[src/rtl/ghostbus_host_pkg.sv]
// Shared FSM encodings, read-latency bounds and counter sizing for the ghostbus initiator.
package ghostbus_host_pkg;

    localparam int GBH_RDLY_MIN = 1;
    localparam int GBH_RDLY_MAX = 15;

    localparam logic [2:0] ST_IDLE  = 3'd0;
    localparam logic [2:0] ST_WRITE = 3'd1;
    localparam logic [2:0] ST_READ  = 3'd2;
    localparam logic [2:0] ST_WAIT  = 3'd3;
    localparam logic [2:0] ST_RESP  = 3'd4;

    typedef logic [2:0] gbh_state_t;

    function automatic int gbh_ctr_width(input int rdly);
        return $clog2(rdly + 1);
    endfunction

    function automatic bit gbh_rdly_ok(input int rdly);
        return (rdly >= GBH_RDLY_MIN) && (rdly <= GBH_RDLY_MAX);
    endfunction

endpackage

[src/rtl/ghostbus_host_ctr.sv]
// Loadable down-counter; tc_o flags when the count equals the terminal value TC.
module ghostbus_host_ctr #(
    parameter int W  = 8,
    parameter int TC = 0
) (
    input  logic         clk_i,
    input  logic         rst_i,
    input  logic         load_i,
    input  logic [W-1:0] load_val_i,
    input  logic         dec_i,
    output logic         tc_o
);

    logic [W-1:0] cnt_q;
    logic [W-1:0] cnt_d;

    always_comb begin
        cnt_d = cnt_q;
        if (load_i) begin
            cnt_d = load_val_i;
        end else if (dec_i) begin
            cnt_d = cnt_q - W'(1);
        end
    end

    always_ff @(posedge clk_i) begin
        if (rst_i) begin
            cnt_q <= '0;
        end else begin
            cnt_q <= cnt_d;
        end
    end

    assign tc_o = (cnt_q == W'(TC));

endmodule

[src/rtl/ghostbus_host.sv]
// Ghostbus initiator: valid/ready commands in, single-cycle bus strobes out, read data back
// on a valid/ready response stream with auto-incrementing burst reads.
//
// state | meaning
// IDLE  | ready for a command
// WRITE | gb_we strobe, one cycle
// READ  | gb_re strobe, one cycle
// WAIT  | waiting RDLY cycles for gb_din
// RESP  | rsp_valid held until the response handshake
module ghostbus_host
    import ghostbus_host_pkg::*;
#(
    parameter int AW   = 24,
    parameter int DW   = 32,
    parameter int LW   = 8,
    parameter int RDLY = 2
) (
    input  logic          clk,
    input  logic          rst,
    input  logic          cmd_valid,
    output logic          cmd_ready,
    input  logic          cmd_we,
    input  logic [AW-1:0] cmd_addr,
    input  logic [DW-1:0] cmd_wdata,
    input  logic [LW-1:0] cmd_len,
    output logic          rsp_valid,
    input  logic          rsp_ready,
    output logic [DW-1:0] rsp_rdata,
    output logic          rsp_last,
    output logic [AW-1:0] gb_addr,
    output logic [DW-1:0] gb_dout,
    output logic          gb_we,
    output logic          gb_re,
    input  logic [DW-1:0] gb_din,
    output logic          busy
);

    localparam int CW = gbh_ctr_width(RDLY);

    if (!gbh_rdly_ok(RDLY)) begin : g_rdly_bad
        $error("ghostbus_host: RDLY must be within 1..15");
    end

    gbh_state_t    state_q, state_d;
    logic [AW-1:0] gb_addr_q, gb_addr_d;
    logic [DW-1:0] gb_dout_q, gb_dout_d;
    logic [DW-1:0] rsp_rdata_q, rsp_rdata_d;

    logic beat_load, beat_dec, beat_zero;
    logic lat_load, lat_dec, lat_tc;

    ghostbus_host_ctr #(
        .W  (LW),
        .TC (0)
    ) u_beat_ctr (
        .clk_i      (clk),
        .rst_i      (rst),
        .load_i     (beat_load),
        .load_val_i (cmd_len),
        .dec_i      (beat_dec),
        .tc_o       (beat_zero)
    );

    // Terminal at 1 so that the capture edge lands exactly RDLY cycles after the strobe.
    ghostbus_host_ctr #(
        .W  (CW),
        .TC (1)
    ) u_lat_ctr (
        .clk_i      (clk),
        .rst_i      (rst),
        .load_i     (lat_load),
        .load_val_i (CW'(RDLY)),
        .dec_i      (lat_dec),
        .tc_o       (lat_tc)
    );

    always_comb begin
        state_d     = state_q;
        gb_addr_d   = gb_addr_q;
        gb_dout_d   = gb_dout_q;
        rsp_rdata_d = rsp_rdata_q;
        beat_load   = 1'b0;
        beat_dec    = 1'b0;
        lat_load    = 1'b0;
        lat_dec     = 1'b0;
        case (state_q)
            ST_IDLE: begin
                if (cmd_valid) begin
                    gb_addr_d = cmd_addr;
                    if (cmd_we) begin
                        gb_dout_d = cmd_wdata;
                        state_d   = ST_WRITE;
                    end else begin
                        beat_load = 1'b1;
                        state_d   = ST_READ;
                    end
                end
            end
            ST_WRITE: begin
                state_d = ST_IDLE;
            end
            ST_READ: begin
                lat_load = 1'b1;
                state_d  = ST_WAIT;
            end
            ST_WAIT: begin
                lat_dec = 1'b1;
                if (lat_tc) begin
                    rsp_rdata_d = gb_din;
                    state_d     = ST_RESP;
                end
            end
            ST_RESP: begin
                if (rsp_ready) begin
                    if (beat_zero) begin
                        state_d = ST_IDLE;
                    end else begin
                        beat_dec  = 1'b1;
                        gb_addr_d = gb_addr_q + AW'(1);
                        state_d   = ST_READ;
                    end
                end
            end
            default: begin
                state_d = ST_IDLE;
            end
        endcase
    end

    always_ff @(posedge clk) begin
        if (rst) begin
            state_q     <= ST_IDLE;
            gb_addr_q   <= '0;
            gb_dout_q   <= '0;
            rsp_rdata_q <= '0;
        end else begin
            state_q     <= state_d;
            gb_addr_q   <= gb_addr_d;
            gb_dout_q   <= gb_dout_d;
            rsp_rdata_q <= rsp_rdata_d;
        end
    end

    // Held off while rst is high so no command can be handshaken during reset.
    assign cmd_ready = (state_q == ST_IDLE) && !rst;
    assign busy      = (state_q != ST_IDLE);
    assign gb_we     = (state_q == ST_WRITE);
    assign gb_re     = (state_q == ST_READ);
    assign gb_addr   = gb_addr_q;
    assign gb_dout   = gb_dout_q;
    assign rsp_valid = (state_q == ST_RESP);
    assign rsp_last  = (state_q == ST_RESP) && beat_zero;
    assign rsp_rdata = rsp_rdata_q;

endmodule

[config.mk]
export PLATFORM = ihp-sg13g2
export DESIGN_NAME = ghostbus_host
export DESIGN_NICKNAME = d
export VERILOG_FILES = /design/src/rtl/ghostbus_host_pkg.sv /design/src/rtl/ghostbus_host_ctr.sv /design/src/rtl/ghostbus_host.sv
export SDC_FILE = /design/constraint.sdc
export NUM_CORES = 1
export LEC_CHECK = 0
export CAP_MARGIN = 20
export CORE_UTILIZATION = 56
export DETAILED_ROUTE_END_ITERATION = 8
export DONT_BUFFER_PORTS = 1
export PLACE_DENSITY = 0.89
export SYNTH_ARGS = -nofsm -noshare
export SYNTH_HDL_FRONTEND = slang
export SYNTH_SLANG_ARGS = --single-unit
[constraint.sdc]
create_clock -name clk -period 1.1 [get_ports clk]
set_input_delay 0.11 -clock clk [delete_from_list [all_inputs] [get_ports clk]]
set_output_delay 0.11 -clock clk [all_outputs]
set_load 0.02 [all_outputs]
[ihp-sg13g2_excerpts/config.mk]
# Excerpt of ihp-sg13g2/config.mk
# A value set with ?= is a default, which the design's own settings replace.
export DONT_USE_CELLS += \
sg13g2_lgcp_1 \
sg13g2_sighold \
sg13g2_slgcp_1 \
sg13g2_dfrbp_2
export IO_PLACER_V ?= Metal2
export IO_PLACER_H ?= Metal3
export CORE_MARGIN ?= 17.5
export PLACE_DENSITY ?= 0.65
export MIN_ROUTING_LAYER    ?= Metal2
export MAX_ROUTING_LAYER    ?= Metal5
[ihp-sg13g2_excerpts/tech.lef]
# Excerpt of ihp-sg13g2/lef/sg13g2_tech.lef
LAYER Metal2
  TYPE ROUTING ;
  DIRECTION VERTICAL ;
  PITCH 0.48 ;
  WIDTH 0.20 ;
END Metal2
LAYER Metal3
  TYPE ROUTING ;
  DIRECTION HORIZONTAL ;
  PITCH 0.42 ;
  WIDTH 0.20 ;
END Metal3
LAYER Metal4
  TYPE ROUTING ;
  DIRECTION VERTICAL ;
  PITCH 0.48 ;
  WIDTH 0.20 ;
END Metal4
LAYER Metal5
  TYPE ROUTING ;
  DIRECTION HORIZONTAL ;
  PITCH 0.42 ;
  WIDTH 0.20 ;
END Metal5
# Excerpt of ihp-sg13g2/lef/sg13g2_stdcell.lef
SITE CoreSite
  CLASS CORE ;
  SIZE 0.48 BY 3.78 ;
END CoreSite
[ihp-sg13g2_excerpts/setRC.tcl]
# Excerpt of ihp-sg13g2/setRC.tcl
# kohm/um and pF/um, for estimates until the routed wires are extracted.
set_layer_rc -layer Metal2 -resistance 2.53519E-03 -capacitance 1.69121E-04
set_layer_rc -layer Metal3 -resistance 1.54329E-03 -capacitance 1.82832E-04
set_layer_rc -layer Metal4 -resistance 6.31424E-04 -capacitance 1.66454E-04
set_layer_rc -layer Metal5 -resistance 6.84051E-04 -capacitance 8.57431E-05
set_wire_rc -signal -resistance 2.07259E-03 -capacitance 1.73072E-04
set_wire_rc -clock -resistance 2.48603E-03 -capacitance 1.44812E-04
[ihp-sg13g2_excerpts/cells.lib]
/* An excerpt, not the whole library; the values are those that the flow read. It holds, for a
   selection of cell families, the type with the most total area after synthesis (run 1). Some cells
   of the worst setup path after synthesis (run 1) are included. Some of that path's arcs have their
   delay table, in full. Further tables are examples, with their first few index points only. Other
   cells, attributes and tables are omitted. */
/* ihp-sg13g2/lib/sg13g2_stdcell_typ_1p20V_25C.lib */
library (sg13g2_stdcell_typ_1p20V_25C) {
  delay_model : table_lookup;
  capacitive_load_unit (1,pf);
  leakage_power_unit : "1pW";
  time_unit : "1ns";
  voltage_unit : "1V";
  nom_temperature : 25;
  nom_voltage : 1.2;
  operating_conditions (sg13g2_stdcell_typ_1p20V_25C) {
    process : 1;
    temperature : 25;
    voltage : 1.2;
  }
  lu_table_template (TIMING_DELAY_7x7ds1) {
    variable_1 : input_net_transition;
    variable_2 : total_output_net_capacitance;
  }
  power_lut_template (passive_POWER_7x1ds1) {
    variable_1 : input_transition_time;
  }
  cell (sg13g2_a21oi_1) {
    area : 9.072;
    cell_leakage_power : 114.477;
    pin (Y) {
      direction : "output";
      function : "!((A1*A2)+B1)";
    }
    pin (A1) {
      direction : "input";
      capacitance : 0.00301392;
    }
    pin (A2) {
      direction : "input";
      capacitance : 0.00304949;
    }
    pin (B1) {
      direction : "input";
      capacitance : 0.00287829;
    }
  }
  cell (sg13g2_a21oi_2) {
    area : 14.5152;
    pin (Y) {
      direction : "output";
      function : "!((A1*A2)+B1)";
      timing () {
        related_pin : "A1";
        timing_sense : negative_unate;
        timing_type : combinational;
        cell_fall (TIMING_DELAY_7x7ds1) {
          index_1 ("0.0186, 0.0966, 0.174, 0.3294, 0.6408, 1.263, 2.5074");
          index_2 ("0.001, 0.0468, 0.078, 0.1296, 0.216, 0.36, 0.6");
          values ( \
            "0.0360945, 0.133629, 0.197825, 0.303535, 0.480483, 0.774502, 1.26474", \
            "0.0637239, 0.17566, 0.240317, 0.346135, 0.522742, 0.817585, 1.30751", \
            "0.0806653, 0.212489, 0.280869, 0.38807, 0.564745, 0.85905, 1.34941", \
            "0.103948, 0.270867, 0.350547, 0.467041, 0.647822, 0.942339, 1.43191", \
            "0.136403, 0.357858, 0.45845, 0.598073, 0.801582, 1.10925, 1.60085", \
            "0.179835, 0.48178, 0.614215, 0.795996, 1.04603, 1.40259, 1.93011", \
            "0.237309, 0.647697, 0.831107, 1.07427, 1.40553, 1.85557, 2.48591" \
          );
        }
      }
    }
    pin (A1) {
      direction : "input";
      capacitance : 0.00581304;
    }
    pin (A2) {
      direction : "input";
      capacitance : 0.00608028;
    }
    pin (B1) {
      direction : "input";
      capacitance : 0.00564011;
    }
  }
  cell (sg13g2_dfrbpq_1) {
    area : 48.9888;
    cell_leakage_power : 510.516;
    pin (Q) {
      direction : "output";
      function : "IQ";
    }
    pin (CLK) {
      direction : "input";
      capacitance : 0.00276968;
      internal_power () {
        rise_power (passive_POWER_7x1ds1) {
          index_1 ("0.0186, 0.0966");
          values ( \
            "0.0110468, 0.0106605" \
          );
        }
      }
    }
    pin (D) {
      direction : "input";
      capacitance : 0.00141962;
    }
    pin (RESET_B) {
      direction : "input";
      capacitance : 0.00508666;
    }
    ff (IQ,IQN) {
      clear : "RESET_B'";
      clocked_on : "CLK";
      next_state : "D";
    }
  }
  cell (sg13g2_nand2_1) {
    area : 7.2576;
    cell_leakage_power : 81.2456;
    pin (Y) {
      direction : "output";
      function : "!(A*B)";
    }
    pin (A) {
      direction : "input";
      capacitance : 0.00288593;
    }
    pin (B) {
      direction : "input";
      capacitance : 0.00297812;
    }
  }
  cell (sg13g2_nand4_1) {
    area : 10.8864;
    pin (Y) {
      direction : "output";
      function : "!(A*B*C*D)";
      timing () {
        related_pin : "C";
        timing_sense : negative_unate;
        timing_type : combinational;
        cell_fall (TIMING_DELAY_7x7ds1) {
          index_1 ("0.0186, 0.0966, 0.174, 0.3294, 0.6408, 1.263, 2.5074");
          index_2 ("0.001, 0.0234, 0.039, 0.0648, 0.108, 0.18, 0.3");
          values ( \
            "0.0791897, 0.257114, 0.379621, 0.581898, 0.920276, 1.48483, 2.42468", \
            "0.10484, 0.287102, 0.410026, 0.612881, 0.951772, 1.51633, 2.45636", \
            "0.122763, 0.31317, 0.436788, 0.639716, 0.978718, 1.5433, 2.48382", \
            "0.149237, 0.359991, 0.487556, 0.692292, 1.03187, 1.59691, 2.53813", \
            "0.184844, 0.43981, 0.57861, 0.793643, 1.13878, 1.70466, 2.64554", \
            "0.231357, 0.56474, 0.728882, 0.968928, 1.3381, 1.91894, 2.86522", \
            "0.305536, 0.750595, 0.96008, 1.24848, 1.67121, 2.30329, 3.28792" \
          );
        }
      }
    }
    pin (A) {
      direction : "input";
      capacitance : 0.00287103;
    }
    pin (B) {
      direction : "input";
      capacitance : 0.00301034;
    }
    pin (C) {
      direction : "input";
      capacitance : 0.00302907;
    }
    pin (D) {
      direction : "input";
      capacitance : 0.00299934;
    }
  }
  cell (sg13g2_or4_1) {
    area : 14.5152;
    pin (X) {
      direction : "output";
      function : "(A+B+C+D)";
      timing () {
        related_pin : "A";
        timing_sense : positive_unate;
        timing_type : combinational;
        cell_fall (TIMING_DELAY_7x7ds1) {
          index_1 ("0.0186, 0.0966, 0.174, 0.3294, 0.6408, 1.263, 2.5074");
          index_2 ("0.001, 0.0234, 0.039, 0.0648, 0.108, 0.18, 0.3");
          values ( \
            "0.186325, 0.273292, 0.314355, 0.376627, 0.47518, 0.635858, 0.90263", \
            "0.21251, 0.299456, 0.341238, 0.403, 0.501472, 0.662333, 0.928837", \
            "0.231399, 0.318971, 0.360401, 0.422785, 0.520952, 0.681753, 0.948369", \
            "0.259576, 0.349301, 0.391453, 0.454151, 0.552887, 0.713769, 0.980452", \
            "0.297874, 0.392412, 0.436033, 0.500334, 0.599201, 0.760749, 1.0277", \
            "0.342544, 0.448359, 0.494647, 0.560988, 0.661532, 0.823234, 1.09098", \
            "0.390952, 0.517973, 0.570618, 0.642783, 0.748923, 0.912335, 1.18113" \
          );
        }
      }
    }
    pin (A) {
      direction : "input";
      capacitance : 0.00258785;
    }
    pin (B) {
      direction : "input";
      capacitance : 0.00249715;
    }
    pin (C) {
      direction : "input";
      capacitance : 0.00246439;
    }
    pin (D) {
      direction : "input";
      capacitance : 0.00238229;
    }
  }
}
# --- The excerpt's cells in the synthesized netlist (run 1) ---
synth_cell_usage:
  columns: ["cell", "count", "area_um2"]
  rows:
  - ["dfrbpq_1", 101, 4947.9]
  - ["nand2_1", 143, 1037.8]
  - ["a21oi_1", 95, 861.8]
  - ["nand4_1", 17, 185.1]
  - ["a21oi_2", 3, 43.5]
  - ["or4_1", 1, 14.5]
  - ["other types (30)", 252, 2505.6]
  - ["total", 612, 9596.2]

# --- Worst setup path after synthesis (run 1), arc by arc ---
# OpenSTA, ideal clock, no wires.
synth_launch:
  path_type: "reg-to-reg"
  launch_clock_arrival_ns: 0.0000
synth_arcs:
  columns: ["cell", "pins", "edge_in_out", "input_slew_ns", "load_pF", "arc_delay_ns", "t_out_ns"]
  rows:
  - ["dfrbpq_1", "CLK -> Q", "rise -> rise", 0.0000, 0.0354, 0.2457, 0.2457]
  - ["nand4_1", "C -> Y", "rise -> fall", 0.1510, 0.0136, 0.2233, 0.4689]
  - ["or4_1", "A -> X", "fall -> fall", 0.1958, 0.0036, 0.2453, 0.7143]
  - ["buf_4", "A -> X", "fall -> fall", 0.0451, 0.0175, 0.0867, 0.8009]
  - ["a221oi_1", "B1 -> Y", "fall -> rise", 0.0293, 0.0077, 0.1596, 0.9605]
  - ["a21o_2", "A2 -> X", "rise -> rise", 0.1649, 0.0058, 0.1549, 1.1154]
  - ["a21oi_2", "A1 -> Y", "rise -> fall", 0.0334, 0.0014, 0.0423, 1.1577]
synth_capture:
  t_arrival_ns: 1.1577
  required_ns: 0.9739
  path_slack_ns: -0.1838

==> results.cfg, run 1 <==
[status]
status = complete, but fails checks
violations = hold timing, fanout limit, setup timing

[finish]
n_fill_cell = 517
drive_gt1_share_pct = 32.3
nets = 1026
multi_input_area_mm2 = 0.00482
final_area_mm2 = 0.0144
seqCellArea_mm2 = 0.00497
areaGrowthSynthToFinish_pct = 50.3
antenna_cells = 0

[floorplan]
die_h_um = 166
core_mm2 = 0.0168
die_area_mm2 = 0.0275
placementRows = 34
tap_cells = 0
num_io_pins = 195
die_w_um = 166
initial_utilization_pct = 57.2

[cts]
cts_tree = built
cts_buffers = 17
clock-sinks = 101
clockBufferDepth = 2
h-tree-depth = 4
cts-root-buf = buf_4
cts.reportedPaths.clkPinSlew_ns = 0.04
clk_latency_ns = 0.33

[route]
drc_errors = 0
drtIter0Drc = 633
wirelength_um = 29300
antenna_left = 0
wl_per_cell_um = 31.3
dr.pass1.iters = 5
drt-vias-per-instance = 6.30
routed-via-count = 5903

[power]
ir_worst_vdd_mv = 7.89
powerDensity_mw_per_mm2 = 590
leakage_nw = 288

[logic_synthesis]
synthFlopType = dfrbpq_1
syn_inst = 612
ys_ff_latch = 101
synth.distinct_cells = 36
ys_seq_area_share_pct = 51.6
yosys.area.top_type = dfrbpq_1
synth_top_area_share_pct = 51.6
synthTopCellsByCount = nand2_1, dfrbpq_1, a21oi_1
synth_most_common_cell = nand2_1
netlist_area_mm2 = 0.00960
yosys_warnings = 1
synth_area_per_cell_um2 = 15.7
yosys-top-cells-area = dfrbpq_1, nand2_1, a21oi_1

[min_path]
whs_endpoint = gb_dout[4]$_SDFFE_PP0P_
hold_path_startpoint = rst
hp-class = in -> reg
min_delay_path_depth = 1

[critical_path]
worstReg2RegEnd = state_q[1]$_SDFFE_PP0P_
worstPathArrival_ns = 1.55
r2r-start = u_beat_ctr.cnt_q[1]$_SDFFE_PP0P_
cp_common_cell = buf_1
critPathSlowestCell = dfrbpq_2
critPathRequiredTime_ns = 1.31
start_kind = flip-flop
slowest_delay_ns = 0.19
worstPathCellList = nor4_2, buf_2, nand3b_1, buf_2, buf_2, buf_1, buf_1, buf_1, buf_1, a22oi_1, nor3_1
path_max_fanout = 2
reg2reg_depth = 11
worst-r2r-setup-slack_ns = -0.24
crit_type = reg -> reg
endpoint_kind = flip-flop

[sta]
clock.fmax_mhz = 747
worst_slew_pin_slew_ns = 0.238
clock_skew_ns = 0.00662
post-route-period-util_pct = 122
relSlewSlack_pct = 90.5
finalHoldWorstSlack_ns = -0.160
setup_ws_ns = -0.239
drv_slew = 0
drv_fanout = 1
hold_viol = 86
fin_crit_ns = 1.34
setup_violations = 78
rsz0062_at_grt = true

[global_route]
grt_pass1_wl_um = 38300
antenna_found_initial = 0
grt_pass1_vias = 5120
grt_usage_pct = 12.1
grt_max_degree = 91
grt_overflow = 0

[flow_run]
drv_cap = 0

[place]
gp_congestion = 0.580
placed_cell_area_mm2 = 0.0109
dp_hpwl_um = 17800
dpl_worst_slack_ns = -0.176
numPortBuffers = 0
==> flip-flops by register name (all words and copies together), names as in the netlist <==
signal and count:
gb_dout 32, rsp_rdata 32, gb_addr 24, u_beat_ctr.cnt_q 8, state_q 3, u_lat_ctr.cnt_q 2
==> cell usage in the layout, fill, tap and decap left out, types with 2 or more instances in the layout <==
| master | n |
|---|---|
| a21o_1 | 5 |
| nor3_1 | 10 |
| o21ai_1 | 40 |
| buf_16 | 10 |
| xor2_1 | 4 |
| dfrbpq_1 | 87 |
| or2_1 | 3 |
| nand2_2 | 99 |
| a221oi_1 | 10 |
| or3_1 | 2 |
| nand2b_1 | 10 |
| nor4_2 | 9 |
| and2_1 | 17 |
| nand2_1 | 46 |
| inv_1 | 20 |
| dfrbpq_2 | 14 |
| xnor2_1 | 2 |
| a21oi_2 | 60 |
| nand3_1 | 15 |
| nand4_1 | 17 |
| buf_8 | 43 |
| buf_4 | 9 |
| tiehi | 101 |
| a22oi_1 | 3 |
| a21oi_1 | 38 |
| nor4_1 | 2 |
| buf_1 | 110 |
| nor3_2 | 6 |
| nor2_1 | 15 |
| and2_2 | 3 |
| dlygate4sd3_1 | 63 |
| inv_8 | 3 |
| and4_1 | 4 |
| nor2_2 | 8 |
| buf_2 | 33 |
| or2_2 | 2 |
| nand3b_1 | 4 |
| and3_1 | 4 |
==> critical path, delay by kind of cell (launching register included) <==
family / cells / cell delay [ns]
flip-flops: 1 / 0.19
AO/OA/AOI/OAI: 1 / 0.09
AND/OR/NAND/NOR: 3 / 0.36
buffers and inverters: 7 / 0.57
==> through the flow <==
stage | cells | setup TNS, ns | total power [mW] | util [%]
5_1_grt | 937 | -11.20 | 8.76 | 86.0
2_1_floorplan | 712 | -0.468 | 5.78 | -
3_3_place_gp | 783 | -0.404 | 5.93 | 65.1
6_report | 937 | -5.36 | 8.51 | 86.0
3_5_place_dp | 783 | -3.82 | 5.97 | 65.1
4_1_cts | 877 | -2.46 | 8.22 | 74.3
==> cells by family after synthesis <==
family	count (synthesis)	share of synthesized area, %
AO/OA/AOI/OAI	157	15.9
XOR/XNOR	6	0.908
buffers and inverters	67	6.41
flip-flops	101	51.6
other	1	0.0756
AND/OR/NAND/NOR	280	25.2
==> report_power, final <==
part	internal [mW]	total, mW	switching (mW)
clock	1.16	2.13	0.969
combinational	0.535	1.09	0.552
sequential	5.18	5.29	0.117
==> worst max-delay path by stage <==
stage / depth (start not counted) / endpoint / startpoint
after floorplan: 6 / gb_addr[14]$_SDFFE_PP0P_ / gb_addr[0]$_SDFFE_PP0P_
after global placement: 6 / gb_addr[14]$_SDFFE_PP0P_ / gb_addr[3]$_SDFFE_PP0P_
after detailed placement: 6 / gb_addr[14]$_SDFFE_PP0P_ / gb_addr[3]$_SDFFE_PP0P_
after CTS: 6 / rsp_last / u_beat_ctr.cnt_q[1]$_SDFFE_PP0P_
after global routing: 6 / rsp_last / u_beat_ctr.cnt_q[1]$_SDFFE_PP0P_
final: 11 / state_q[1]$_SDFFE_PP0P_ / u_beat_ctr.cnt_q[1]$_SDFFE_PP0P_
==> metal layers <==
metal / vias to the layer above / GRT usage (%) / routed length, um
Metal1: 2711 / - / -
Metal2: 2756 / 35.1 / 16200
Metal3: 434 / 15.0 / 10200
Metal4: 2 / 1.17 / 2880
Metal5: - / 0 / 18
==> cell type report <==
cell class,instances,area share [%]
clock buffer,20,2.87
clock inverter,11,0.415
inverter,13,0.767
multi-input combinational,443,33.4
sequential,101,34.5
tie,101,5.08
timing repair buffer,248,23.0
==> repair_timing <==
action                     CTS  global route
gates resized for setup     42           233
hold endpoints to repair    99            86
setup buffers               26            42
hold buffers                37            26
pin swaps                   25           103
setup endpoints to repair   88            89
(Power assumes the default switching activity.)
==> inputs of run 2 (changes only) <==
- CORE_UTILIZATION: 56 -> 45
- PLACE_DENSITY: 0.89 -> 0.75
==> run 2 against run 1 <==
Against the previous run:
- the flow still finishes with violations (hold timing, fanout limit, setup timing)
- clock-buffer cell count up 1
- sequential share of layout area up 1.0 points
- worst setup slack better by 0.11 ns
- first-iteration DRC count down 24%
- combinational power down 13%
- cell area down 2.9%
- worst hold slack better by 0.039 ns
- critical path depth down 3
- routed wire length down 10%
- power up 13%
- largest power group unchanged
==> results.cfg, run 2 (synthesis results as in run 1) <==
[status]
status = complete, but fails checks
violations = hold timing, fanout limit, setup timing

[critical_path]
worstPathArrival_ns = 1.38
start_kind = flip-flop
crit_type = reg -> reg
endpoint_kind = flip-flop
path_max_fanout = 6
critPathRequiredTime_ns = 1.25
critPathSlowestCell = dfrbpq_2
slowest_delay_ns = 0.19
worstPathCellList = nor4_2, buf_1, nand4_1, buf_1, nand2_2, buf_8, nand2_2, a221oi_1

[sta]
drv_fanout = 1
finalHoldWorstSlack_ns = -0.121
drv_slew = 0
relSlewSlack_pct = 90.7
setup_violations = 32
hold_viol = 86
clock.fmax_mhz = 812
clock_skew_ns = 0.00803
worst_slew_pin_slew_ns = 0.232
fin_crit_ns = 1.23
post-route-period-util_pct = 112
setup_ws_ns = -0.132
rsz0062_at_grt = true

[route]
dr.pass1.iters = 5
drtIter0Drc = 478
drc_errors = 0
drt-vias-per-instance = 5.97
antenna_left = 0
routed-via-count = 5389
wl_per_cell_um = 29.2
wirelength_um = 26300

[power]
leakage_nw = 554
finalPower_mw = 9.63
ir_worst_vdd_mv = 8.81
powerDensity_mw_per_mm2 = 688

[finish]
areaGrowthSynthToFinish_pct = 45.9
antenna_cells = 0
n_fill_cell = 952
nets = 991
layout_commonest_cell = nand2_1
final_cell_mix = nand2_1, tiehi, dfrbpq_1
fin_cells = 903
drive_gt1_share_pct = 21.9

[cts]
clock-sinks = 101
h-tree-depth = 4
cts_buffers = 17
clockBufferDepth = 2
cts.reportedPaths.clkPinSlew_ns = 0.03
cts_tree = built
cts-root-buf = buf_8
clk_latency_ns = 0.30

[min_path]
hp-class = in -> reg

[global_route]
antenna_found_initial = 0
grt_overflow = 0
grt_pass1_wl_um = 37400
grt_pass1_vias = 5130
grt_usage_pct = 9.98
grt_max_degree = 91

[place]
gp_congestion = 0.578
dp_hpwl_um = 17800
numPortBuffers = 0
dp_cells = 782

[floorplan]
num_io_pins = 195
tap_cells = 0
die_h_um = 181
initial_utilization_pct = 45.9
core_mm2 = 0.0209
die_area_mm2 = 0.0328
placementRows = 38
die_w_um = 181

[flow_run]
drv_cap = 0
## run 2: path summary, 6_finish.rpt
kind / startpoint / end / slack (ns) / depth (start not counted)
worst min-delay path: rst / gb_dout[3]$_SDFFE_PP0P_ / -0.12 / 1
worst max-delay path: u_beat_ctr.cnt_q[3]$_SDFFE_PP0P_ / gb_addr[22]$_SDFFE_PP0P_ / -0.13 / 8
worst max register to register: u_beat_ctr.cnt_q[3]$_SDFFE_PP0P_ / gb_addr[22]$_SDFFE_PP0P_ / -0.13 / 8
worst min register to register: u_lat_ctr.cnt_q[1]$_SDFFE_PP0P_ / u_lat_ctr.cnt_q[1]$_SDFFE_PP0P_ / 0.34 / 2
## run 2: metal layers
layer / GRT usage [%] / vias to the layer above / wire length, um
Metal3: 14.3 / 231 / 10500
Metal4: 0.205 / 4 / 1330
Metal1: - / 2651 / -
Metal5: 0 / - / 46
Metal2: 26.9 / 2503 / 14500
## run 2: final cells by class
class	instances	area [um^2]	area share [%]
timing repair buffer	213	2940	21.0
multi-input combinational	443	4400	31.5
sequential	101	4980	35.5
clock buffer	21	778	5.56
tie	101	733	5.24
inverter	13	107	0.765
clock inverter	11	59.9	0.428
## run 2: metrics by stage
step	instance area (um^2)	setup slack (ns)	hold WS [ns]	setup TNS [ns]	utilization (%)
6_report	14000	-0.132	-0.121	-2.74	67.0
5_1_grt	14000	-0.245	-0.0991	-8.47	67.0
2_1_floorplan	10400	-0.0968	0.216	-0.468	-
3_5_place_dp	11000	-0.0950	0.200	-1.56	52.7
4_1_cts	13000	-0.154	-0.114	-2.54	62.0
3_3_place_gp	11000	-0.0359	0.191	-0.158	52.7
## run 2: worst max-delay path, delay by kind of cell, from the launching register on
| family | cells | cell delay (ns) |
|---|---|---|
| AO/OA/AOI/OAI | 1 | 0.15 |
| flip-flops | 1 | 0.19 |
| buffers and inverters | 3 | 0.31 |
| AND/OR/NAND/NOR | 4 | 0.44 |
## run 2: where the power goes
group,internal [mW],switching (mW)
registers,5.19,0.110
logic,0.468,0.482
clock network,2.25,1.13
total,7.90,1.72
## run 2: timing repair
item | CTS | global route
hold buffers | 47 | 21
pin swaps | 20 | 46
gates resized for setup | 45 | 99
setup buffers | 9 | 14
endpoints found under the setup margin | 58 | 90
cloned | 0 | 0
endpoints found under the hold margin | 98 | 86
